Note: the PDK is modified. The flow below ran on ASAP7 with modified .lib files, in which the cells' delays, pin capacitances and power were randomly rescaled. The results are therefore not those of the original ASAP7. The other PDK files (.lef, .gds, wire RC) are unchanged.

$ cat src/rtl/syscall_reader.sv
// syscall_reader: input-side syscall unit. Consumes a byte stream over a
// valid/ready handshake and assembles a signed or unsigned decimal integer,
// or a packed string of 4/8/12/16 characters, into rd0..rd3.
module syscall_reader #(
    parameter int         SYSCALL_ID = 26,
    parameter logic [7:0] TERM       = 8'h0A
) (
    input  logic        clk,
    input  logic        reset,
    input  logic        start,
    input  logic [31:0] ID,
    input  logic [31:0] rs,
    input  logic [7:0]  in_data,
    input  logic        in_valid,
    output logic        in_ready,
    output logic [31:0] rd0,
    output logic [31:0] rd1,
    output logic [31:0] rd2,
    output logic [31:0] rd3,
    output logic        busy,
    output logic        done,
    output logic        err
);

    localparam logic [2:0] S_IDLE       = 3'd0;
    localparam logic [2:0] S_INT_SIGN   = 3'd1;
    localparam logic [2:0] S_INT_DIGITS = 3'd2;
    localparam logic [2:0] S_STR        = 3'd3;
    localparam logic [2:0] S_FIN        = 3'd4;

    localparam logic [7:0] CH_MINUS = 8'h2D;
    localparam logic [7:0] CH_SPACE = 8'h20;
    localparam logic [7:0] CH_ZERO  = 8'h30;
    localparam logic [7:0] CH_NINE  = 8'h39;

    logic [2:0]  state;
    logic [31:0] acc;
    logic        neg;
    logic        seen_digit;
    logic [3:0]  idx;       // byte index within the string request
    logic [3:0]  last_idx;  // 4N-1 for an N-word string request

    logic        req_ok;
    logic        take;
    logic        is_digit;
    logic        is_sep;
    logic        str_end;
    logic [7:0]  digit;
    logic [31:0] acc_next;
    logic [31:0] acc_signed;
    logic [4:0]  byte_lo;

    // Decode the request, the handshake and the byte class.
    always_comb begin
        // NOTE: every always_comb output gets a default first so no latch is inferred.
        req_ok     = 1'b0;
        digit      = in_data - CH_ZERO;
        is_digit   = (in_data >= CH_ZERO) && (in_data <= CH_NINE);
        is_sep     = (in_data == TERM) || (in_data == CH_SPACE);
        str_end    = (in_data == TERM) || (in_data == 8'h00);
        acc_next   = (acc * 32'd10) + {24'd0, digit};
        acc_signed = neg ? (~acc + 32'd1) : acc;
        // Byte k of a word lands at bits [31-8*(k%4) -: 8]; ~k[1:0] is 3-k%4.
        byte_lo    = {~idx[1:0], 3'b000};
        take       = in_valid && in_ready;
        if (start && (ID == 32'(SYSCALL_ID)) &&
            ((rs == 32'd9) || (rs == 32'd11) || ((rs >= 32'd12) && (rs <= 32'd15))))
            req_ok = 1'b1;
    end

    assign in_ready = (state == S_INT_SIGN) || (state == S_INT_DIGITS) || (state == S_STR);
    assign busy     = in_ready;
    assign done     = (state == S_FIN);

    // Request FSM, integer accumulator, string packer and result registers.
    always_ff @(posedge clk or posedge reset) begin
        if (reset) begin
            state      <= S_IDLE;
            acc        <= 32'd0;
            neg        <= 1'b0;
            seen_digit <= 1'b0;
            idx        <= 4'd0;
            last_idx   <= 4'd0;
            rd0        <= 32'd0;
            rd1        <= 32'd0;
            rd2        <= 32'd0;
            rd3        <= 32'd0;
            err        <= 1'b0;
        end else begin
            // NOTE: sequential state uses non-blocking assignments so every
            // register samples the pre-edge values of its peers.
            case (state)
                S_IDLE: begin
                    if (req_ok) begin
                        rd0        <= 32'd0;
                        rd1        <= 32'd0;
                        rd2        <= 32'd0;
                        rd3        <= 32'd0;
                        err        <= 1'b0;
                        acc        <= 32'd0;
                        neg        <= 1'b0;
                        seen_digit <= 1'b0;
                        idx        <= 4'd0;
                        last_idx   <= {rs[1:0], 2'b11};
                        if (rs == 32'd9)
                            state <= S_INT_SIGN;
                        else if (rs == 32'd11)
                            state <= S_INT_DIGITS;
                        else
                            state <= S_STR;
                    end
                end

                S_INT_SIGN, S_INT_DIGITS: begin
                    if (take) begin
                        if ((state == S_INT_SIGN) && (in_data == CH_MINUS)) begin
                            neg   <= 1'b1;
                            state <= S_INT_DIGITS;
                        end else if (is_digit) begin
                            acc        <= acc_next;
                            seen_digit <= 1'b1;
                            state      <= S_INT_DIGITS;
                        end else begin
                            state <= S_FIN;
                            if (is_sep && seen_digit) begin
                                rd0 <= acc_signed;
                                err <= 1'b0;
                            end else begin
                                rd0 <= 32'd0;
                                err <= 1'b1;
                            end
                        end
                    end
                end

                S_STR: begin
                    if (take) begin
                        if (str_end) begin
                            state <= S_FIN;
                        end else begin
                            case (idx[3:2])
                                2'd0:    rd0[byte_lo +: 8] <= in_data;
                                2'd1:    rd1[byte_lo +: 8] <= in_data;
                                2'd2:    rd2[byte_lo +: 8] <= in_data;
                                default: rd3[byte_lo +: 8] <= in_data;
                            endcase
                            if (idx == last_idx)
                                state <= S_FIN;
                            else
                                idx <= idx + 4'd1;
                        end
                    end
                end

                S_FIN:   state <= S_IDLE;
                default: state <= S_IDLE;
            endcase
        end
    end

endmodule

$ cat config.mk
export PLATFORM = asap7
export DESIGN_NAME = syscall_reader
export DESIGN_NICKNAME = d
export VERILOG_FILES = /design/src/rtl/syscall_reader.sv
export SDC_FILE = /design/constraint.sdc
export NUM_CORES = 1
export LEC_CHECK = 0
export BC_NLDM_LIB_FILES = /design/modified/asap7sc7p5t_AO_RVT_FF_nldm_211120.lib /design/modified/asap7sc7p5t_INVBUF_RVT_FF_nldm_220122.lib /design/modified/asap7sc7p5t_OA_RVT_FF_nldm_211120.lib /design/modified/asap7sc7p5t_SIMPLE_RVT_FF_nldm_211120.lib /design/modified/asap7sc7p5t_SEQ_RVT_FF_nldm_220123.lib
export CAP_MARGIN = 30
export CORE_ASPECT_RATIO = 0.6
export CORE_UTILIZATION = 65
export CORNER = BC
export CTS_CLUSTER_DIAMETER = 15
export DETAILED_ROUTE_END_ITERATION = 16
export DONT_BUFFER_PORTS = 1
export PLACE_DENSITY = 0.84
export SLEW_MARGIN = 20
export SYNTH_ARGS = -nofsm -noshare
export SYNTH_HDL_FRONTEND = slang
export SYNTH_SLANG_ARGS = --single-unit
$ cat constraint.sdc
# times in ps, capacitances in fF
create_clock -name clk -period 1205 [get_ports clk]
set_input_delay 180.75 -clock clk [delete_from_list [all_inputs] [get_ports clk]]
set_output_delay 180.75 -clock clk [all_outputs]
set_load 0.5 [all_outputs]
$ cat asap7_excerpts/config.mk
# Some lines of asap7/config.mk
# A value set with ?= is a default, which the design's own settings replace.
export DONT_USE_CELLS          = *x1p*_ASAP7* *xp*_ASAP7*
export DONT_USE_CELLS          += SDF* ICG*
export MIN_ROUTING_LAYER       ?= M2
export MIN_CLK_ROUTING_LAYER   ?= M4
export MAX_ROUTING_LAYER       ?= M7
$ cat asap7_excerpts/tech.lef
# Some lines of asap7/lef/asap7_tech_1x_201209.lef
LAYER M1
  TYPE ROUTING ;
  DIRECTION VERTICAL ;
  PITCH 0.036 ;
  WIDTH 0.018 ;
END M1
LAYER M2
  TYPE ROUTING ;
  DIRECTION HORIZONTAL ;
  WIDTH 0.018 ;
  PITCH 0.045 0.036 ;
END M2
LAYER M3
  TYPE ROUTING ;
  DIRECTION VERTICAL ;
  PITCH 0.036 ;
  WIDTH 0.018 ;
END M3
LAYER M4
  TYPE ROUTING ;
  DIRECTION HORIZONTAL ;
  PITCH 0.048 ;
  WIDTH 0.024 ;
END M4
LAYER M5
  TYPE ROUTING ;
  DIRECTION VERTICAL ;
  PITCH 0.048 ;
  WIDTH 0.024 ;
END M5
LAYER M6
  TYPE ROUTING ;
  DIRECTION HORIZONTAL ;
  PITCH 0.064 ;
  WIDTH 0.032 ;
END M6
LAYER M7
  TYPE ROUTING ;
  DIRECTION VERTICAL ;
  PITCH 0.064 ;
  WIDTH 0.032 ;
  TYPE ROUTING ;
  DIRECTION VERTICAL ;
END M7
# Some lines of asap7/lef/asap7sc7p5t_28_R_1x_220121a.lef
SITE asap7sc7p5t
  CLASS CORE ;
  SIZE 0.054 BY 0.270 ;
END asap7sc7p5t
$ cat asap7_excerpts/setRC.tcl
# Some lines of asap7/setRC.tcl
# kohm/um and fF/um, for estimates until the routed wires are extracted.
set_layer_rc -layer M2 -resistance 4.62311E-02 -capacitance 1.84542E-01
set_layer_rc -layer M3 -resistance 3.63251E-02 -capacitance 1.53955E-01
set_layer_rc -layer M4 -resistance 2.03083E-02 -capacitance 1.89434E-01
set_layer_rc -layer M5 -resistance 1.93005E-02 -capacitance 1.71593E-01
set_layer_rc -layer M6 -resistance 1.18619E-02 -capacitance 1.76146E-01
set_layer_rc -layer M7 -resistance 1.25311E-02 -capacitance 1.47030E-01
set_wire_rc -signal -resistance 3.23151E-02 -capacitance 1.73323E-01
set_wire_rc -clock -resistance 5.13971E-02 -capacitance 1.44549E-01
$ cat asap7_excerpts/modified/cells.lib
/* modified .lib (not the original values) */
/* An excerpt, not the whole library; the values are the modified ones that the flow read. It holds,
   for a selection of cell families, the type with the most instances after synthesis of the first
   run. Some cells of the worst setup path after layout of the first run are included. Some of that
   path's arcs have their delay table, with only the index points near the path's slews and loads.
   Further tables are examples, with their first few index points only. Units and nominal
   conditions, the same in each file, are given once. Everything else is left out. */
/* /design/modified/asap7sc7p5t_AO_RVT_FF_nldm_211120.lib (modified) */
library (asap7sc7p5t_AO_RVT_FF_nldm_211120) {
  delay_model : table_lookup;
  capacitive_load_unit (1,ff);
  leakage_power_unit : "1pW";
  time_unit : "1ps";
  voltage_unit : "1V";
  nom_voltage : 0.77;
  lu_table_template (delay_template_7x7_x1) {
    variable_1 : input_net_transition;
    variable_2 : total_output_net_capacitance;
  }
  power_lut_template (power_template_7x7_x1) {
    variable_1 : input_transition_time;
    variable_2 : total_output_net_capacitance;
  }
  cell (AO32x1_ASAP7_75t_R) {
    area : 0.11664;
    leakage_power () {
      value : 40.5247;
    }
    pin (Y) {
      direction : output;
      function : "(A1 * A2 * A3) + (B1 * B2)";
      timing () {
        related_pin : "A1";
        timing_sense : positive_unate;
        timing_type : combinational;
        cell_rise (delay_template_7x7_x1) {
          index_1 ("5, 10");
          index_2 ("0.72, 1.44, 2.88");
          values ( \
            "21.8871, 25.3801, 31.3303", \
            "23.6544, 27.1397, 33.1002" \
          );
        }
      }
      internal_power () {
        related_pin : "B2";
        when : "(!A1 * !A2 * !A3 * B1)";
        rise_power (power_template_7x7_x1) {
          index_1 ("5, 10, 20");
          index_2 ("0.72, 1.44");
          values ( \
            "0.216011, 0.223869", \
            "0.209864, 0.217173", \
            "0.203851, 0.206516" \
          );
        }
      }
    }
    pin (A1) {
      direction : input;
      capacitance : 0.700476;
      rise_capacitance : 0.694302;
      fall_capacitance : 0.700476;
    }
    pin (A2) {
      direction : input;
      capacitance : 0.591869;
      rise_capacitance : 0.591869;
      fall_capacitance : 0.587649;
    }
    pin (A3) {
      direction : input;
      capacitance : 0.651984;
      rise_capacitance : 0.651984;
      fall_capacitance : 0.647428;
    }
    pin (B1) {
      direction : input;
      capacitance : 0.612245;
      rise_capacitance : 0.6113;
      fall_capacitance : 0.612245;
    }
    pin (B2) {
      direction : input;
      capacitance : 0.558292;
      rise_capacitance : 0.558292;
      fall_capacitance : 0.551823;
    }
  }
}
/* /design/modified/asap7sc7p5t_INVBUF_RVT_FF_nldm_220122.lib (modified) */
library (asap7sc7p5t_INVBUF_RVT_FF_nldm_211120) {
  lu_table_template (delay_template_7x7_x1) {
    variable_1 : input_net_transition;
    variable_2 : total_output_net_capacitance;
  }
  cell (BUFx2_ASAP7_75t_R) {
    area : 0.0729;
    leakage_power () {
      value : 48.708;
    }
    pin (Y) {
      direction : output;
      function : "A";
      timing () {
        related_pin : "A";
        timing_sense : positive_unate;
        timing_type : combinational;
        cell_rise (delay_template_7x7_x1) {
          index_1 ("5, 10, 20");
          index_2 ("1.44, 2.88, 5.76");
          values ( \
            "12.7047, 14.9943, 19.0544", \
            "14.2312, 16.5151, 20.5776", \
            "16.9366, 19.2062, 23.2585" \
          );
        }
      }
    }
    pin (A) {
      direction : input;
      capacitance : 0.588583;
      rise_capacitance : 0.588583;
      fall_capacitance : 0.58824;
    }
  }
  cell (INVx1_ASAP7_75t_R) {
    area : 0.04374;
    leakage_power () {
      value : 22.5052;
    }
    pin (Y) {
      direction : output;
      function : "!A";
      timing () {
        related_pin : "A";
        timing_sense : negative_unate;
        timing_type : combinational;
        cell_rise (delay_template_7x7_x1) {
          index_1 ("40, 80, 160");
          index_2 ("2.88, 5.76, 11.52");
          values ( \
            "25.9432, 37.0364, 55.5156", \
            "34.9218, 49.856, 72.2291", \
            "47.261, 67.6385, 97.5221" \
          );
        }
      }
    }
    pin (A) {
      direction : input;
      capacitance : 0.881994;
      rise_capacitance : 0.881945;
      fall_capacitance : 0.881994;
    }
  }
}
/* /design/modified/asap7sc7p5t_OA_RVT_FF_nldm_211120.lib (modified) */
library (asap7sc7p5t_OA_RVT_FF_nldm_211120) {
  lu_table_template (delay_template_7x7_x1) {
    variable_1 : input_net_transition;
    variable_2 : total_output_net_capacitance;
  }
  cell (OAI21x1_ASAP7_75t_R) {
    area : 0.11664;
    leakage_power () {
      value : 38.4613;
    }
    pin (Y) {
      direction : output;
      function : "(!A1 * !A2) + (!B)";
      timing () {
        related_pin : "A2";
        timing_sense : negative_unate;
        timing_type : combinational;
        cell_rise (delay_template_7x7_x1) {
          index_1 ("10, 20");
          index_2 ("0.72, 1.44, 2.88");
          values ( \
            "10.2045, 12.4137, 16.7175", \
            "12.3219, 14.8454, 19.4982" \
          );
        }
      }
    }
    pin (A1) {
      direction : input;
      capacitance : 1.66054;
      rise_capacitance : 1.66054;
      fall_capacitance : 1.64139;
    }
    pin (A2) {
      direction : input;
      capacitance : 1.44575;
      rise_capacitance : 1.444;
      fall_capacitance : 1.44575;
    }
    pin (B) {
      direction : input;
      capacitance : 1.84771;
      rise_capacitance : 1.84688;
      fall_capacitance : 1.84771;
    }
  }
}
/* /design/modified/asap7sc7p5t_SIMPLE_RVT_FF_nldm_211120.lib (modified) */
library (asap7sc7p5t_SIMPLE_RVT_FF_nldm_250407) {
  lu_table_template (delay_template_7x7) {
    variable_1 : input_net_transition;
    variable_2 : total_output_net_capacitance;
  }
  power_lut_template (power_template_7x7) {
    variable_1 : input_transition_time;
    variable_2 : total_output_net_capacitance;
  }
  cell (AND3x1_ASAP7_75t_R) {
    area : 0.08748;
    cell_leakage_power : 41.2687;
    leakage_power () {
      value : 41.2687;
    }
    pin (Y) {
      direction : output;
      function : "(A * B * C)";
    }
    pin (A) {
      direction : input;
      capacitance : 0.829719;
      rise_capacitance : 0.828576;
      fall_capacitance : 0.829719;
    }
    pin (B) {
      direction : input;
      capacitance : 0.777808;
      rise_capacitance : 0.777808;
      fall_capacitance : 0.763621;
    }
    pin (C) {
      direction : input;
      capacitance : 0.81968;
      rise_capacitance : 0.81968;
      fall_capacitance : 0.804517;
    }
  }
  cell (AND5x1_ASAP7_75t_R) {
    area : 0.11664;
    pin (Y) {
      direction : output;
      function : "(A * B * C * D * E)";
      timing () {
        related_pin : "A";
        timing_sense : positive_unate;
        timing_type : combinational;
        cell_rise (delay_template_7x7) {
          index_1 ("40, 80");
          index_2 ("5.76, 11.52, 23.04");
          values ( \
            "41.0358, 55.1055, 81.9433", \
            "45.8565, 60.1972, 87.239" \
          );
        }
      }
    }
    pin (A) {
      direction : input;
      capacitance : 0.718542;
      rise_capacitance : 0.716171;
      fall_capacitance : 0.718542;
    }
    pin (B) {
      direction : input;
      capacitance : 0.66172;
      rise_capacitance : 0.66172;
      fall_capacitance : 0.648853;
    }
    pin (C) {
      direction : input;
      capacitance : 0.659925;
      rise_capacitance : 0.659925;
      fall_capacitance : 0.645912;
    }
    pin (D) {
      direction : input;
      capacitance : 0.659516;
      rise_capacitance : 0.659516;
      fall_capacitance : 0.644735;
    }
    pin (E) {
      direction : input;
      capacitance : 0.711714;
      rise_capacitance : 0.711714;
      fall_capacitance : 0.695829;
    }
  }
  cell (FAx1_ASAP7_75t_R) {
    area : 0.20412;
    pin (CON) {
      direction : output;
      function : "(!A * !B) + (!A * !CI) + (!B * !CI)";
    }
    pin (SN) {
      direction : output;
      function : "(A * B * !CI) + (A * !B * CI) + (!A * B * CI) + (!A * !B * !CI)";
      timing () {
        related_pin : "CI";
        timing_sense : non_unate;
        timing_type : combinational;
        cell_fall (delay_template_7x7) {
          index_1 ("10, 20, 40");
          index_2 ("2.88, 5.76, 11.52");
          values ( \
            "63.1381, 104.292, 186.255", \
            "66.6522, 107.879, 189.868", \
            "73.7628, 115.171, 197.253" \
          );
        }
      }
    }
    pin (A) {
      direction : input;
      capacitance : 2.96276;
      rise_capacitance : 2.96276;
      fall_capacitance : 2.96003;
    }
    pin (B) {
      direction : input;
      capacitance : 3.25087;
      rise_capacitance : 3.24613;
      fall_capacitance : 3.25087;
    }
    pin (CI) {
      direction : input;
      capacitance : 2.39437;
      rise_capacitance : 2.39111;
      fall_capacitance : 2.39437;
    }
  }
  cell (MAJx2_ASAP7_75t_R) {
    area : 0.13122;
    cell_leakage_power : 109.878;
    leakage_power () {
      value : 109.878;
    }
    pin (Y) {
      direction : output;
      function : "(A * B) + (A * C) + (B * C)";
    }
    pin (A) {
      direction : input;
      capacitance : 0.957129;
      rise_capacitance : 0.957129;
      fall_capacitance : 0.956685;
    }
    pin (B) {
      direction : input;
      capacitance : 1.81351;
      rise_capacitance : 1.79749;
      fall_capacitance : 1.81351;
    }
    pin (C) {
      direction : input;
      capacitance : 1.56174;
      rise_capacitance : 1.55804;
      fall_capacitance : 1.56174;
    }
  }
  cell (NAND2x1_ASAP7_75t_R) {
    area : 0.08748;
    cell_leakage_power : 44.5439;
    leakage_power () {
      value : 44.5439;
    }
    pin (Y) {
      direction : output;
      function : "(!A) + (!B)";
      timing () {
        related_pin : "A";
        timing_sense : negative_unate;
        timing_type : combinational;
        cell_rise (delay_template_7x7) {
          index_1 ("5, 10, 20");
          index_2 ("0.72, 1.44");
          values ( \
            "5.9713, 7.51304", \
            "7.23336, 8.78431", \
            "9.46661, 11.312" \
          );
        }
      }
    }
    pin (A) {
      direction : input;
      capacitance : 1.35951;
      rise_capacitance : 1.35951;
      fall_capacitance : 1.31709;
    }
    pin (B) {
      direction : input;
      capacitance : 1.36149;
      rise_capacitance : 1.35946;
      fall_capacitance : 1.36149;
    }
  }
  cell (NOR2x1_ASAP7_75t_R) {
    area : 0.08748;
    cell_leakage_power : 38.5332;
    leakage_power () {
      value : 38.5332;
    }
    pin (Y) {
      direction : output;
      function : "(!A * !B)";
      timing () {
        related_pin : "A";
        timing_sense : negative_unate;
        timing_type : combinational;
        cell_rise (delay_template_7x7) {
          index_1 ("5, 10, 20");
          index_2 ("0.72, 1.44");
          values ( \
            "7.61952, 9.74092", \
            "8.98815, 11.1773", \
            "10.7514, 13.3614" \
          );
        }
      }
    }
    pin (A) {
      direction : input;
      capacitance : 1.47074;
      rise_capacitance : 1.42121;
      fall_capacitance : 1.47074;
    }
    pin (B) {
      direction : input;
      capacitance : 1.49066;
      rise_capacitance : 1.49066;
      fall_capacitance : 1.48801;
    }
  }
  cell (OR3x1_ASAP7_75t_R) {
    area : 0.08748;
    cell_leakage_power : 40.7718;
    leakage_power () {
      value : 40.7718;
    }
    pin (Y) {
      direction : output;
      function : "(A) + (B) + (C)";
      timing () {
        related_pin : "C";
        timing_sense : positive_unate;
        timing_type : combinational;
        cell_fall (delay_template_7x7) {
          index_1 ("5, 10, 20");
          index_2 ("1.44, 2.88");
          values ( \
            "27.0014, 32.1551", \
            "28.0703, 33.2227", \
            "30.1163, 35.2711" \
          );
        }
      }
    }
    pin (A) {
      direction : input;
      capacitance : 0.83673;
      rise_capacitance : 0.83673;
      fall_capacitance : 0.835158;
    }
    pin (B) {
      direction : input;
      capacitance : 0.784879;
      rise_capacitance : 0.769869;
      fall_capacitance : 0.784879;
    }
    pin (C) {
      direction : input;
      capacitance : 0.827223;
      rise_capacitance : 0.810449;
      fall_capacitance : 0.827223;
    }
  }
  cell (TIEHIx1_ASAP7_75t_R) {
    area : 0.04374;
    cell_leakage_power : 0.717822;
    leakage_power () {
      value : 0.717822;
    }
    pin (H) {
      direction : output;
      function : "1";
    }
  }
  cell (XNOR2x2_ASAP7_75t_R) {
    area : 0.16038;
    cell_leakage_power : 72.5516;
    leakage_power () {
      value : 72.5516;
    }
    pin (Y) {
      direction : output;
      function : "(A * B) + (!A * !B)";
      internal_power () {
        related_pin : "B";
        rise_power (power_template_7x7) {
          index_1 ("5, 10, 20");
          index_2 ("1.44, 2.88");
          values ( \
            "1.39657, 1.41861", \
            "1.38323, 1.40395", \
            "1.37514, 1.39628" \
          );
        }
      }
    }
    pin (A) {
      direction : input;
      capacitance : 1.22293;
      rise_capacitance : 1.21569;
      fall_capacitance : 1.22293;
    }
    pin (B) {
      direction : input;
      capacitance : 1.1462;
      rise_capacitance : 1.1462;
      fall_capacitance : 1.03759;
    }
  }
  cell (XOR2x2_ASAP7_75t_R) {
    area : 0.16038;
    pin (Y) {
      direction : output;
      function : "(A * !B) + (!A * B)";
      timing () {
        related_pin : "B";
        timing_sense : non_unate;
        timing_type : combinational;
        cell_rise (delay_template_7x7) {
          index_1 ("80, 160, 320");
          index_2 ("1.44, 2.88");
          values ( \
            "44.7303, 47.7116", \
            "55.6124, 58.5994", \
            "72.4574, 75.4738" \
          );
        }
      }
    }
    pin (A) {
      direction : input;
      capacitance : 1.12528;
      rise_capacitance : 1.03815;
      fall_capacitance : 1.12528;
    }
    pin (B) {
      direction : input;
      capacitance : 1.22237;
      rise_capacitance : 1.22237;
      fall_capacitance : 1.21498;
    }
  }
}
/* /design/modified/asap7sc7p5t_SEQ_RVT_FF_nldm_220123.lib (modified) */
library (asap7sc7p5t_SEQ_RVT_FF_nldm_220123) {
  lu_table_template (delay_template_7x7) {
    variable_1 : input_net_transition;
    variable_2 : total_output_net_capacitance;
  }
  power_lut_template (passive_power_template_7x1) {
    variable_1 : input_transition_time;
  }
  cell (DFFASRHQNx1_ASAP7_75t_R) {
    area : 0.37908;
    leakage_power () {
      value : 160.164;
    }
    pin (QN) {
      direction : output;
      function : "IQN";
      timing () {
        related_pin : "CLK";
        timing_sense : non_unate;
        timing_type : rising_edge;
        cell_rise (delay_template_7x7) {
          index_1 ("10, 20");
          index_2 ("11.52, 23.04, 46.08");
          values ( \
            "54.767, 77.498, 122.426", \
            "56.7683, 79.4997, 124.438" \
          );
        }
      }
    }
    pin (CLK) {
      direction : input;
      capacitance : 0.553467;
      rise_capacitance : 0.553467;
      fall_capacitance : 0.553254;
      internal_power () {
        when : "(!D * !RESETN * !SETN * !QN)";
        rise_power (passive_power_template_7x1) {
          index_1 ("5, 10");
          values ( \
            "0.38802, 0.382406" \
          );
        }
      }
    }
    pin (D) {
      direction : input;
      capacitance : 0.685772;
      rise_capacitance : 0.685772;
      fall_capacitance : 0.682562;
    }
    pin (RESETN) {
      direction : input;
      capacitance : 0.8832;
      rise_capacitance : 0.8832;
      fall_capacitance : 0.880333;
    }
    pin (SETN) {
      direction : input;
      capacitance : 1.28091;
      rise_capacitance : 1.27832;
      fall_capacitance : 1.28091;
    }
    ff (IQN,IQNN) {
      clear : "!SETN";
      clocked_on : "CLK";
      next_state : "!D";
      preset : "!RESETN";
    }
  }
}
The following results are with the modified .lib, not the original.
; Use of the excerpt's cells after synthesis of the first run
[synth_cells_by_type]
columns = cell_type, count, area_um2
row1 = INVx1, 206, 9.010
row2 = DFFASRHQNx1, 173, 65.581
row3 = AO32x1, 121, 14.113
row4 = BUFx2, 93, 6.780
row5 = XNOR2x2, 80, 12.830
row6 = AND3x1, 70, 6.124
row7 = OR3x1, 67, 5.861
row8 = OAI21x1, 51, 5.949
row9 = NAND2x1, 48, 4.199
row10 = XOR2x2, 36, 5.774
row11 = NOR2x1, 32, 2.799
row12 = MAJx2, 20, 2.624
row13 = AND5x1, 17, 1.983
row14 = FAx1, 4, 0.816
row15 = TIEHIx1, 1, 0.044
row16 = other types (33), 416, 46.379
row17 = all cells, 1435, 190.867

; Slew, load and delay along the final worst setup path of the first run
; Loads are pin plus wire capacitance. Wire resistance can move a delay away from a plain table lookup.
[layout_launch]
kind = register to register
launch_clock_arrival_ps = 59.7
[layout_arcs]
columns = cell_type, arc, edges, wire_delay_in_ps, input_slew_ps, load_cap_fF, cell_delay_ps, out_arrival_ps
row1 = DFFASRHQNx1, CLK to QN, rise to rise, 0.0, 11.5, 17.38, 64.0, 123.7
row2 = XOR2x2, B to Y, rise to rise, 5.0, 88.5, 2.01, 47.0, 175.7
row3 = AND2x2, A to Y, rise to rise, 0.1, 13.6, 2.45, 15.8, 191.6
row4 = FAx1, CI to SN, rise to fall, 0.2, 10.5, 7.48, 125.7, 317.5
row5 = MAJx2, B to Y, fall to fall, 1.1, 171.5, 1.83, 58.0, 376.6
row6 = OAI21x1, A2 to Y, fall to rise, 0.2, 15.5, 1.64, 14.3, 391.1
row7 = MAJx2, C to Y, rise to rise, 0.1, 18.8, 4.85, 29.1, 420.3
row8 = FAx1, A to CON, rise to fall, 0.6, 23.0, 3.41, 29.9, 450.9
row9 = INVx1, A to Y, fall to rise, 0.2, 48.0, 4.85, 35.7, 486.7
row10 = AND5x1, A to Y, rise to rise, 0.2, 48.7, 5.38, 40.6, 527.6
row11 = AND5x1, E to Y, rise to rise, 1.3, 36.1, 4.11, 36.3, 565.2
row12 = AND4x1, D to Y, rise to rise, 0.3, 28.5, 3.02, 28.0, 593.6
row13 = XNOR2x2, B to Y, rise to fall, 0.4, 21.7, 1.11, 31.1, 625.0
row14 = OR3x1, C to Y, fall to fall, 0.1, 8.8, 2.01, 29.8, 654.9
row15 = OAI21x1, B to Y, fall to rise, 0.2, 21.7, 0.74, 9.0, 664.1
[layout_path_end]
arrival_time_ps = 664.1
required_time_ps = 1250.7
setup_slack_ps = 586.5

The following results are with the modified .lib, not the original.
==> results of run 1 <==
placed cells by master, fill, tap and decap left out, types with 51 or more instances in the layout:
| cell type | Yosys | layout |
|---|---|---|
| AO32x1 | 121 | 121 |
| AND2x2 | 68 | 68 |
| INVx1 | 206 | 205 |
| OR3x1 | 67 | 67 |
| DFFASRHQNx1 | 173 | 173 |
| TIEHIx1 | 1 | 173 |
| OAI21x1 | 51 | 51 |
| AO21x1 | 78 | 78 |
| XNOR2x2 | 80 | 80 |
| AND3x1 | 70 | 70 |
| AO22x1 | 54 | 54 |
worst max-delay path, cell delays in order, from the launching register on:
cell and delay, ps:
DFFASRHQNx1 64, XOR2x2 47, AND2x2 16, FAx1 126, MAJx2 58, OAI21x1 14
MAJx2 29, FAx1 30, INVx1 36, AND5x1 41, AND5x1 36, AND4x1 28
XNOR2x2 31, OR3x1 30, OAI21x1 9
routing by layer:
metal,share of wire [%],routed length (um)
M7,0.063,3
M6,0,0
M5,3.5,166
M4,23,1100
M3,43,2080
M2,30,1440
metrics by stage:
stage | setup WS (ps) | hold WS (ps) | util, % | power, uW
after floorplan | 574 | 29.4 | - | 1090
after CTS | 592 | 32.0 | 70.3 | 1470
after global routing | 576 | 32.9 | 70.3 | 1510
final | 587 | 32.7 | 70.3 | 1480
after detailed placement | 581 | 31.8 | 67.5 | 1110
after global placement | 486 | 30.5 | 67.3 | 1090
worst paths after layout:
check,startpoint,to,cells after the start
max reg2reg,acc[3],acc[25],14
max,acc[3],acc[25],14
min in group asynchronous,reset,rd1[20],1
max in group asynchronous,reset,rd0[7],3
min reg2reg,last_idx[1],last_idx[1],1
min,last_idx[1],last_idx[1],1
registers in the layout, indices dropped and copies added, names as in the netlist:
register / flops
state: 3
err: 1
idx: 4
rd2: 32
acc: 32
rd3: 32
neg: 1
seen_digit: 1
last_idx: 3
rd0: 32
rd1: 32
area by class of cell:
cell class / instances / area (sq um)
tap: 96 / 2.80
sequential: 173 / 65.6
timing repair buffer: 6 / 0.991
fill: 1318 / 85.1
inverter: 206 / 9.04
multi-input combinational: 941 / 107
tie: 173 / 7.57
clock inverter: 14 / 2.13
clock buffer: 18 / 5.74
logic make-up after synthesis:
family          Yosys count  share of synthesized area [%]
flops                   173                           34.4
simple gates            393                           19.2
other cells               1                         0.0229
fa+ha+maj                24                           1.80
xor+xnor                120                           10.1
compound gates          404                           25.1
buf+inv                 320                           9.40
power by group:
| part | total [uW] | internal (uW) | leakage, uW | switching (uW) |
|---|---|---|---|---|
| clock network | 355 | 235 | 0.00410 | 120 |
| registers | 287 | 182 | 0.0147 | 105 |
| logic | 839 | 448 | 0.0478 | 390 |
| total | 1480 | 865 | 0.0666 | 615 |
==> metrics.md, run 1 <==
| Metric | Value |
|---|---|
| Status | complete, no violations |
| Residual overflow from global routing | 0 |
| FP Rows | 48 |
| Routability cong. | roughly 0.64 |
| Cells after DPL | 1595 |
| Core area | 286 sq um |
| Worst-Margin Slew | 207 ps |
| IO Port Bufs | 0 |
| Vias/cell | 9.43 |
| Syn_area_per_cell | 0.133 sq um |
| Postcts setup bufs | 0 |
| Flop-to-flop setup slack | 587 ps |
| Initial core utilization | 66.7% |
| Clk sinks | 173 |
| Worst-Skew Late Latency | 63 ps |
| Final HPWL DP | 3560 um |
| Die width | 24.1 um |
| FF+latch count, synth | between 150 and 200 |
| Final Skew | between 8 and 9 ps |
| Area growth syn-to-layout | 5.39% |
| Clock Pin Slew Worst Setup and Hold Paths | between 10 and 15 ps |
| Fraction of layout cells with a size suffix above 1 | 21.9% |
| Final nets | 1598 |
| Ys async rst share | 100% |
| Vias in the first global route | 12900 |
| Number of I/O pins | 208 |
| Leading area contributor after synthesis | DFFASRHQNx1 |
| Max Cap Viol | 0 |
| M4 usage | 8.00% |
| HP Class | flop to flop |
| All-layer global routing usage | 15.3% |
| DRC | 0 |
| Final Hold Viols | 0 |
| Number of setup violations in the final report | 0 |
| Most common cell in the netlist | INVx1 |
| Setup TNS | 0 ps |
| Vias | 15300 |
| M2 Usage GRT | between 30% and 40% |
| Synth area leaders | DFFASRHQNx1, AO32x1, XNOR2x2 |
| CTS Hold Bufs | 0 |
| DIE AREA | 368 sq um |
| Area of the mapped netlist | 191 sq um |
| Total CTS buffers | 17 |
| Post-DR wirelength/cell | slightly below 3 um |
| First-pass GRT wire length | 7180 um |
| GR peak layer | M2 |
| Depth of the CTS H-tree | 4 |
| Total power divided by cell area | 7360 mW/mm^2 |
| Synth unique cells | 48 |
| Clock buffer depth | 2 |
| DR pass1 iterations | 4 |
| Final ANT Viol Nets | 0 |
| Final period demand of the worst path | 618 ps |
| Finished layout cell area | 201 sq um |
| F_max | 1.62 GHz |
| Synth top cells by count | INVx1, DFFASRHQNx1, AO32x1 |
| Yosys warnings | 1 |
| Largest net degree at the start of global routing | 58 |
| VDD IR max | 3.28 mV |
| Final instance count without filler cells | 1627 |
| CTS tree | done |
| Critical Path RT | between 1000 and 1500 ps |
| GR M3 Demand/Resource | between 20% and 30% |
| Root Buffer | BUFx8 |
| N_diodes | 0 |
| Crit share post-route | 51.3% |
| Startpoint types | flop |
| Final wirelength | 4790 um |
| Mapped Cells | 1435 |
| Critical Path End Type | flop |
| Sequential share of the synthesized area | 34.4% |
| Synth top area share | 34.4% |
| Worst EP arrival | 664 ps |
| Prevailing post-synth register cell | DFFASRHQNx1 |
| Placed cell areas | 193 sq um |
| CTS-repair resized insts | 0 |
| Die Ht | approximately 15 um |
| Leak | 0.0666 uW |
| Setup CP Type | flop to flop |
| CP max FO | 13 |
| Slew HR | 35.3% |
| Fin. max-slew vios | 0 |
| Unrepaired setup endpoints after global routing | false |
| Initial DRC Count | 647 |
Power figures use the tool's default switching activity.
==> run 2: changes to the inputs <==
ABC_AREA = 1   (was unset)
clock period = 640 ps   (was 1205 ps; I/O delays follow)
The following results are with the modified .lib, not the original.
==> metrics.md, run 2 <==
| Metric | Value |
|---|---|
| Setup TNS | 0 ps (unchanged) |
| Vias/cell | 7.88 (was 9.43) |
| Status | complete, no violations (unchanged) |
| Worst EP arrival | 553 ps (was 664 ps) |
| Final nets | 2031 (was 1598) |
| Hold path depth | 1 (unchanged) |
| Worst-Margin Slew | 239 ps (was 207 ps) |
| CP Cell Sequence | INVx4 > NAND2x1 > NAND3x1 > INVx1 > FAx1 > INVx1 > NAND2x1 > AND2x2 > AND3x1 > NAND2x1 > NAND2x1 > FAx1 > NOR2x2 > NAND3x2 > NOR2x2 > NAND3x2 > NOR2x2 > NOR2x1 > AO21x2 (was XOR2x2 > AND2x2 > FAx1 > MAJx2 > OAI21x1 > MAJx2 > FAx1 > INVx1 > AND5x1 > AND5x1 > AND4x1 > XNOR2x2 > OR3x1 > OAI21x1) |
| Clk sinks | 173 (unchanged) |
| Final ANT Viol Nets | 0 (unchanged) |
| Die Ht | 16.3 um (was 15.3 um) |
| FF-to-FF Start | acc[3] (unchanged) |
| Synth area leaders | DFFASRHQNx1, NAND2x1, OAI21x1 (was DFFASRHQNx1, AO32x1, XNOR2x2) |
| Worst min-delay path startpoint | rd3[7] (was last_idx[1]) |
| Residual overflow from global routing | 0 (unchanged) |
| Fin worst setup slack | 133 ps (was 587 ps) |
| Number of I/O pins | 208 (unchanged) |
| Critical Path RT | 686 ps (was 1251 ps) |
| Crit-path slowest cell | FAx1 (unchanged) |
| Clock Pin Slew Worst Setup and Hold Paths | 12 ps (about the same) |
| Compound-Gate Fraction of Synth Area | 15.3% (was 25.1%) |
| Final Skew | 7.15 ps (was 8.17 ps) |
| Most common cell in the netlist | NAND2x1 (was INVx1) |
| Fin. max-slew vios | 0 (unchanged) |
| IO Port Bufs | 0 (unchanged) |
| Die width | 25.8 um (was 24.1 um) |
| Max Cap Viol | 0 (unchanged) |
| DRC | 0 (unchanged) |
| FP Rows | 52 (was 48) |
| Buffer and inverter count on the worst path | 3 (was 1) |
| Unrepaired setup endpoints after global routing | false (unchanged) |
| Depth of the CTS H-tree | 4 (unchanged) |
| Ys async rst share | 100% (unchanged) |
| XOR/XNOR Fraction of Synth Area | 2.55% (was 10.1%) |
| CTS tree | done (unchanged) |
| N_diodes | 0 (unchanged) |
| Yosys warnings | 1 (unchanged) |
| Leading area contributor after synthesis | DFFASRHQNx1 (unchanged) |
| Synth top cells by count | NAND2x1, INVx1, DFFASRHQNx1 (was INVx1, DFFASRHQNx1, AO32x1) |
| Setup CP Type | flop to flop (unchanged) |
| Final Hold Viols | 0 (unchanged) |
| Final period demand of the worst path | 507 ps (was 618 ps) |
| DIE AREA | 421 sq um (was 368 sq um) |
| Adder-Cell Fraction of Synth Area | 0.487% (was 1.80%) |
| FILL cells | 1672 (was 1318) |
| Leak | 0.0827 uW (was 0.0666 uW) |
| Area of the mapped netlist | 221 sq um (was 191 sq um) |
| Total power divided by cell area | 12500 mW/mm^2 (was 7360 mW/mm^2) |
| CP max FO | 7 (was 13) |
| Postcts setup bufs | 0 (unchanged) |
| Simple-gate share of the synthesized area | 41.8% (was 19.2%) |
| HP Class | flop to flop (unchanged) |
| Reg-to-Reg End | acc[23] (was acc[25]) |
| Final HPWL DP | 4140 um (was 3560 um) |
| VDD IR max | 6.41 mV (was 3.28 mV) |
| Synth unique cells | 47 (was 48) |
| Number of setup violations in the final report | 0 (unchanged) |
| Final wirelength | 5070 um (was 4790 um) |
| Total power | 2890 uW (was 1480 uW) |
| Initial core utilization | 66.4% (was 66.7%) |
| Synth top area share | 29.6% (was 34.4%) |
| Flop-to-flop setup slack | 133 ps (was 587 ps) |
| Family with the most delay on the worst path | simple AND/OR/NAND/NOR gates (was adder cells) |
| Initial DRC Count | 475 (was 647) |
| Fraction of layout cells with a size suffix above 1 | 15.5% (was 21.9%) |
| Slew HR | 25.3% (was 35.3%) |
| CTS-repair resized insts | 0 (unchanged) |
| Syn_area_per_cell | 0.120 sq um (was 0.133 sq um) |
| Largest family of logic cells by synthesized area | simple AND/OR/NAND/NOR gates (was compound AO/OA/AOI/OAI gates) |
| Area growth syn-to-layout | 4.73% (was 5.39%) |
| F_max | 1.97 GHz (was 1.62 GHz) |
| FF+latch area | 65.6 sq um (unchanged) |
| R2r worst-path depth | 19 (was 14) |
| Core area | 334 sq um (was 286 sq um) |
| Root Buffer | BUFx8 (unchanged) |
| FF+latch count, synth | 173 (unchanged) |
| Critical Path End Type | flop (unchanged) |
| Most used cell, CP | NAND2x1 |
| All-layer global routing usage | 14.2% (was 15.3%) |
| Worst hold path endpoint | rd3[7] (was last_idx[1]) |
| Routability cong. | 0.634 (was 0.641) |
| Largest net degree at the start of global routing | 68 (was 58) |
| Total CTS buffers | 17 (unchanged) |
| Commonest non-fill, non-tap cell in the layout | NAND2x1 (was INVx1) |
| Vias | 16300 (was 15300) |
| Vias in the first global route | 14400 (was 12900) |
| CTS Hold Bufs | 0 (unchanged) |
| Post-Place Worst Slack | 146 ps (was 581 ps) |
| First-pass GRT wire length | 7640 um (was 7180 um) |
| Crit share post-route | 79.2% (was 51.3%) |
| Mapped Cells | 1838 (was 1435) |
| Clock buffer depth | 2 (unchanged) |
| Startpoint types | flop (unchanged) |
| Sequential share of the synthesized area | 29.6% (was 34.4%) |
| Area occupied by multi-input gates | 133 sq um (was 107 sq um) |
| Most frequent cells in the layout | NAND2x1, INVx1, DFFASRHQNx1, TIEHIx1, OAI21x1 (was INVx1, DFFASRHQNx1, TIEHIx1) |
| Worst-Skew Late Latency | 62 ps (was 63 ps) |
| Prevailing post-synth register cell | DFFASRHQNx1 (unchanged) |
| Slowest stage delay, CP | 64 ps (was 126 ps) |
| DR pass1 iterations | 4 (unchanged) |
| Post-DR wirelength/cell | 2.45 um (was 2.95 um) |
-- run 2: cell count changes after synthesis, moves of 40 or more --
| cell | delta |
|---|---|
| AO32x1 | -117 |
| NOR2x1 | +60 |
| XNOR2x2 | -73 |
| INVx1 | +65 |
| NAND2x2 | +43 |
| NAND3x1 | +82 |
| AND3x1 | +40 |
| OR3x1 | -56 |
| OAI21x1 | +90 |
| NAND2x1 | +389 |
-- run 2: power by group --
group | leakage, uW | internal (uW) | switching, uW | total [uW]
Combinational | 0.0639 | 687 | 1070 | 1760
Clock | 0.00387 | 432 | 208 | 640
Sequential | 0.0149 | 379 | 116 | 495
Total | 0.0827 | 1500 | 1390 | 2890
-- run 2: layout make-up --
type / count / share of cell area [%]
Tie cell: 173 / 3.26
Inverter: 303 / 6.16
Sequential cell: 173 / 28.3
Tap cell: 104 / 1.31
Timing Repair Buffer: 9 / 0.541
Clock inverter: 14 / 0.515
Multi-Input combinational cell: 1274 / 57.5
Clock buffer: 18 / 2.48
-- run 2: worst max path at each step --
stage	start	to	slack (ps)	cells after the start
2_1_floorplan	reset	acc[0]	94	1
3_3_place_gp	acc[3]	acc[23]	155	19
3_5_place_dp	acc[3]	acc[23]	146	19
4_1_cts	acc[3]	acc[23]	137	19
5_1_grt	acc[3]	acc[23]	118	19
6_report	acc[3]	acc[23]	133	19
-- run 2: cell families after synthesis --
kind of cell	Yosys count
AND/OR/NAND/NOR	934
buffers and inverters	390
AO/OA/AOI/OAI	299
flip-flops	173
XOR/XNOR	35
adder cells (fa/ha/maj)	6
other	1
-- run 2: per-stage QoR --
step / hold WS [ps] / instances / utilization (%) / instance area, sq um
after CTS: 33.0 / 2067 / 69.4 / 232
after global placement: 32.5 / 2034 / 67.3 / 224
after global routing: 33.3 / 2068 / 69.5 / 232
final: 32.8 / 2068 / 69.5 / 232
after detailed placement: 32.8 / 2035 / 67.3 / 225
after floorplan: 31.0 / 2010 / - / 229
-- run 2: worst register-to-register path, stage by stage (launching register included) --
cell	delay, ps
DFFASRHQNx1	50
INVx4	23
NAND2x1	17
NAND3x1	18
INVx1	18
FAx1	64
INVx1	22
NAND2x1	12
AND2x2	18
AND3x1	16
NAND2x1	13
NAND2x1	10
FAx1	51
NOR2x2	37
NAND3x2	20
NOR2x2	25
NAND3x2	17
NOR2x2	25
NOR2x1	14
AO21x2	22
-- run 2: metal layers --
| metal | global-route usage, % | wire [um] |
|---|---|---|
| M7 | 0 | 0 |
| M6 | 0 | 0 |
| M5 | 2.55 | 165 |
| M4 | 5.80 | 925 |
| M3 | 26.3 | 2260 |
| M2 | 35.5 | 1720 |
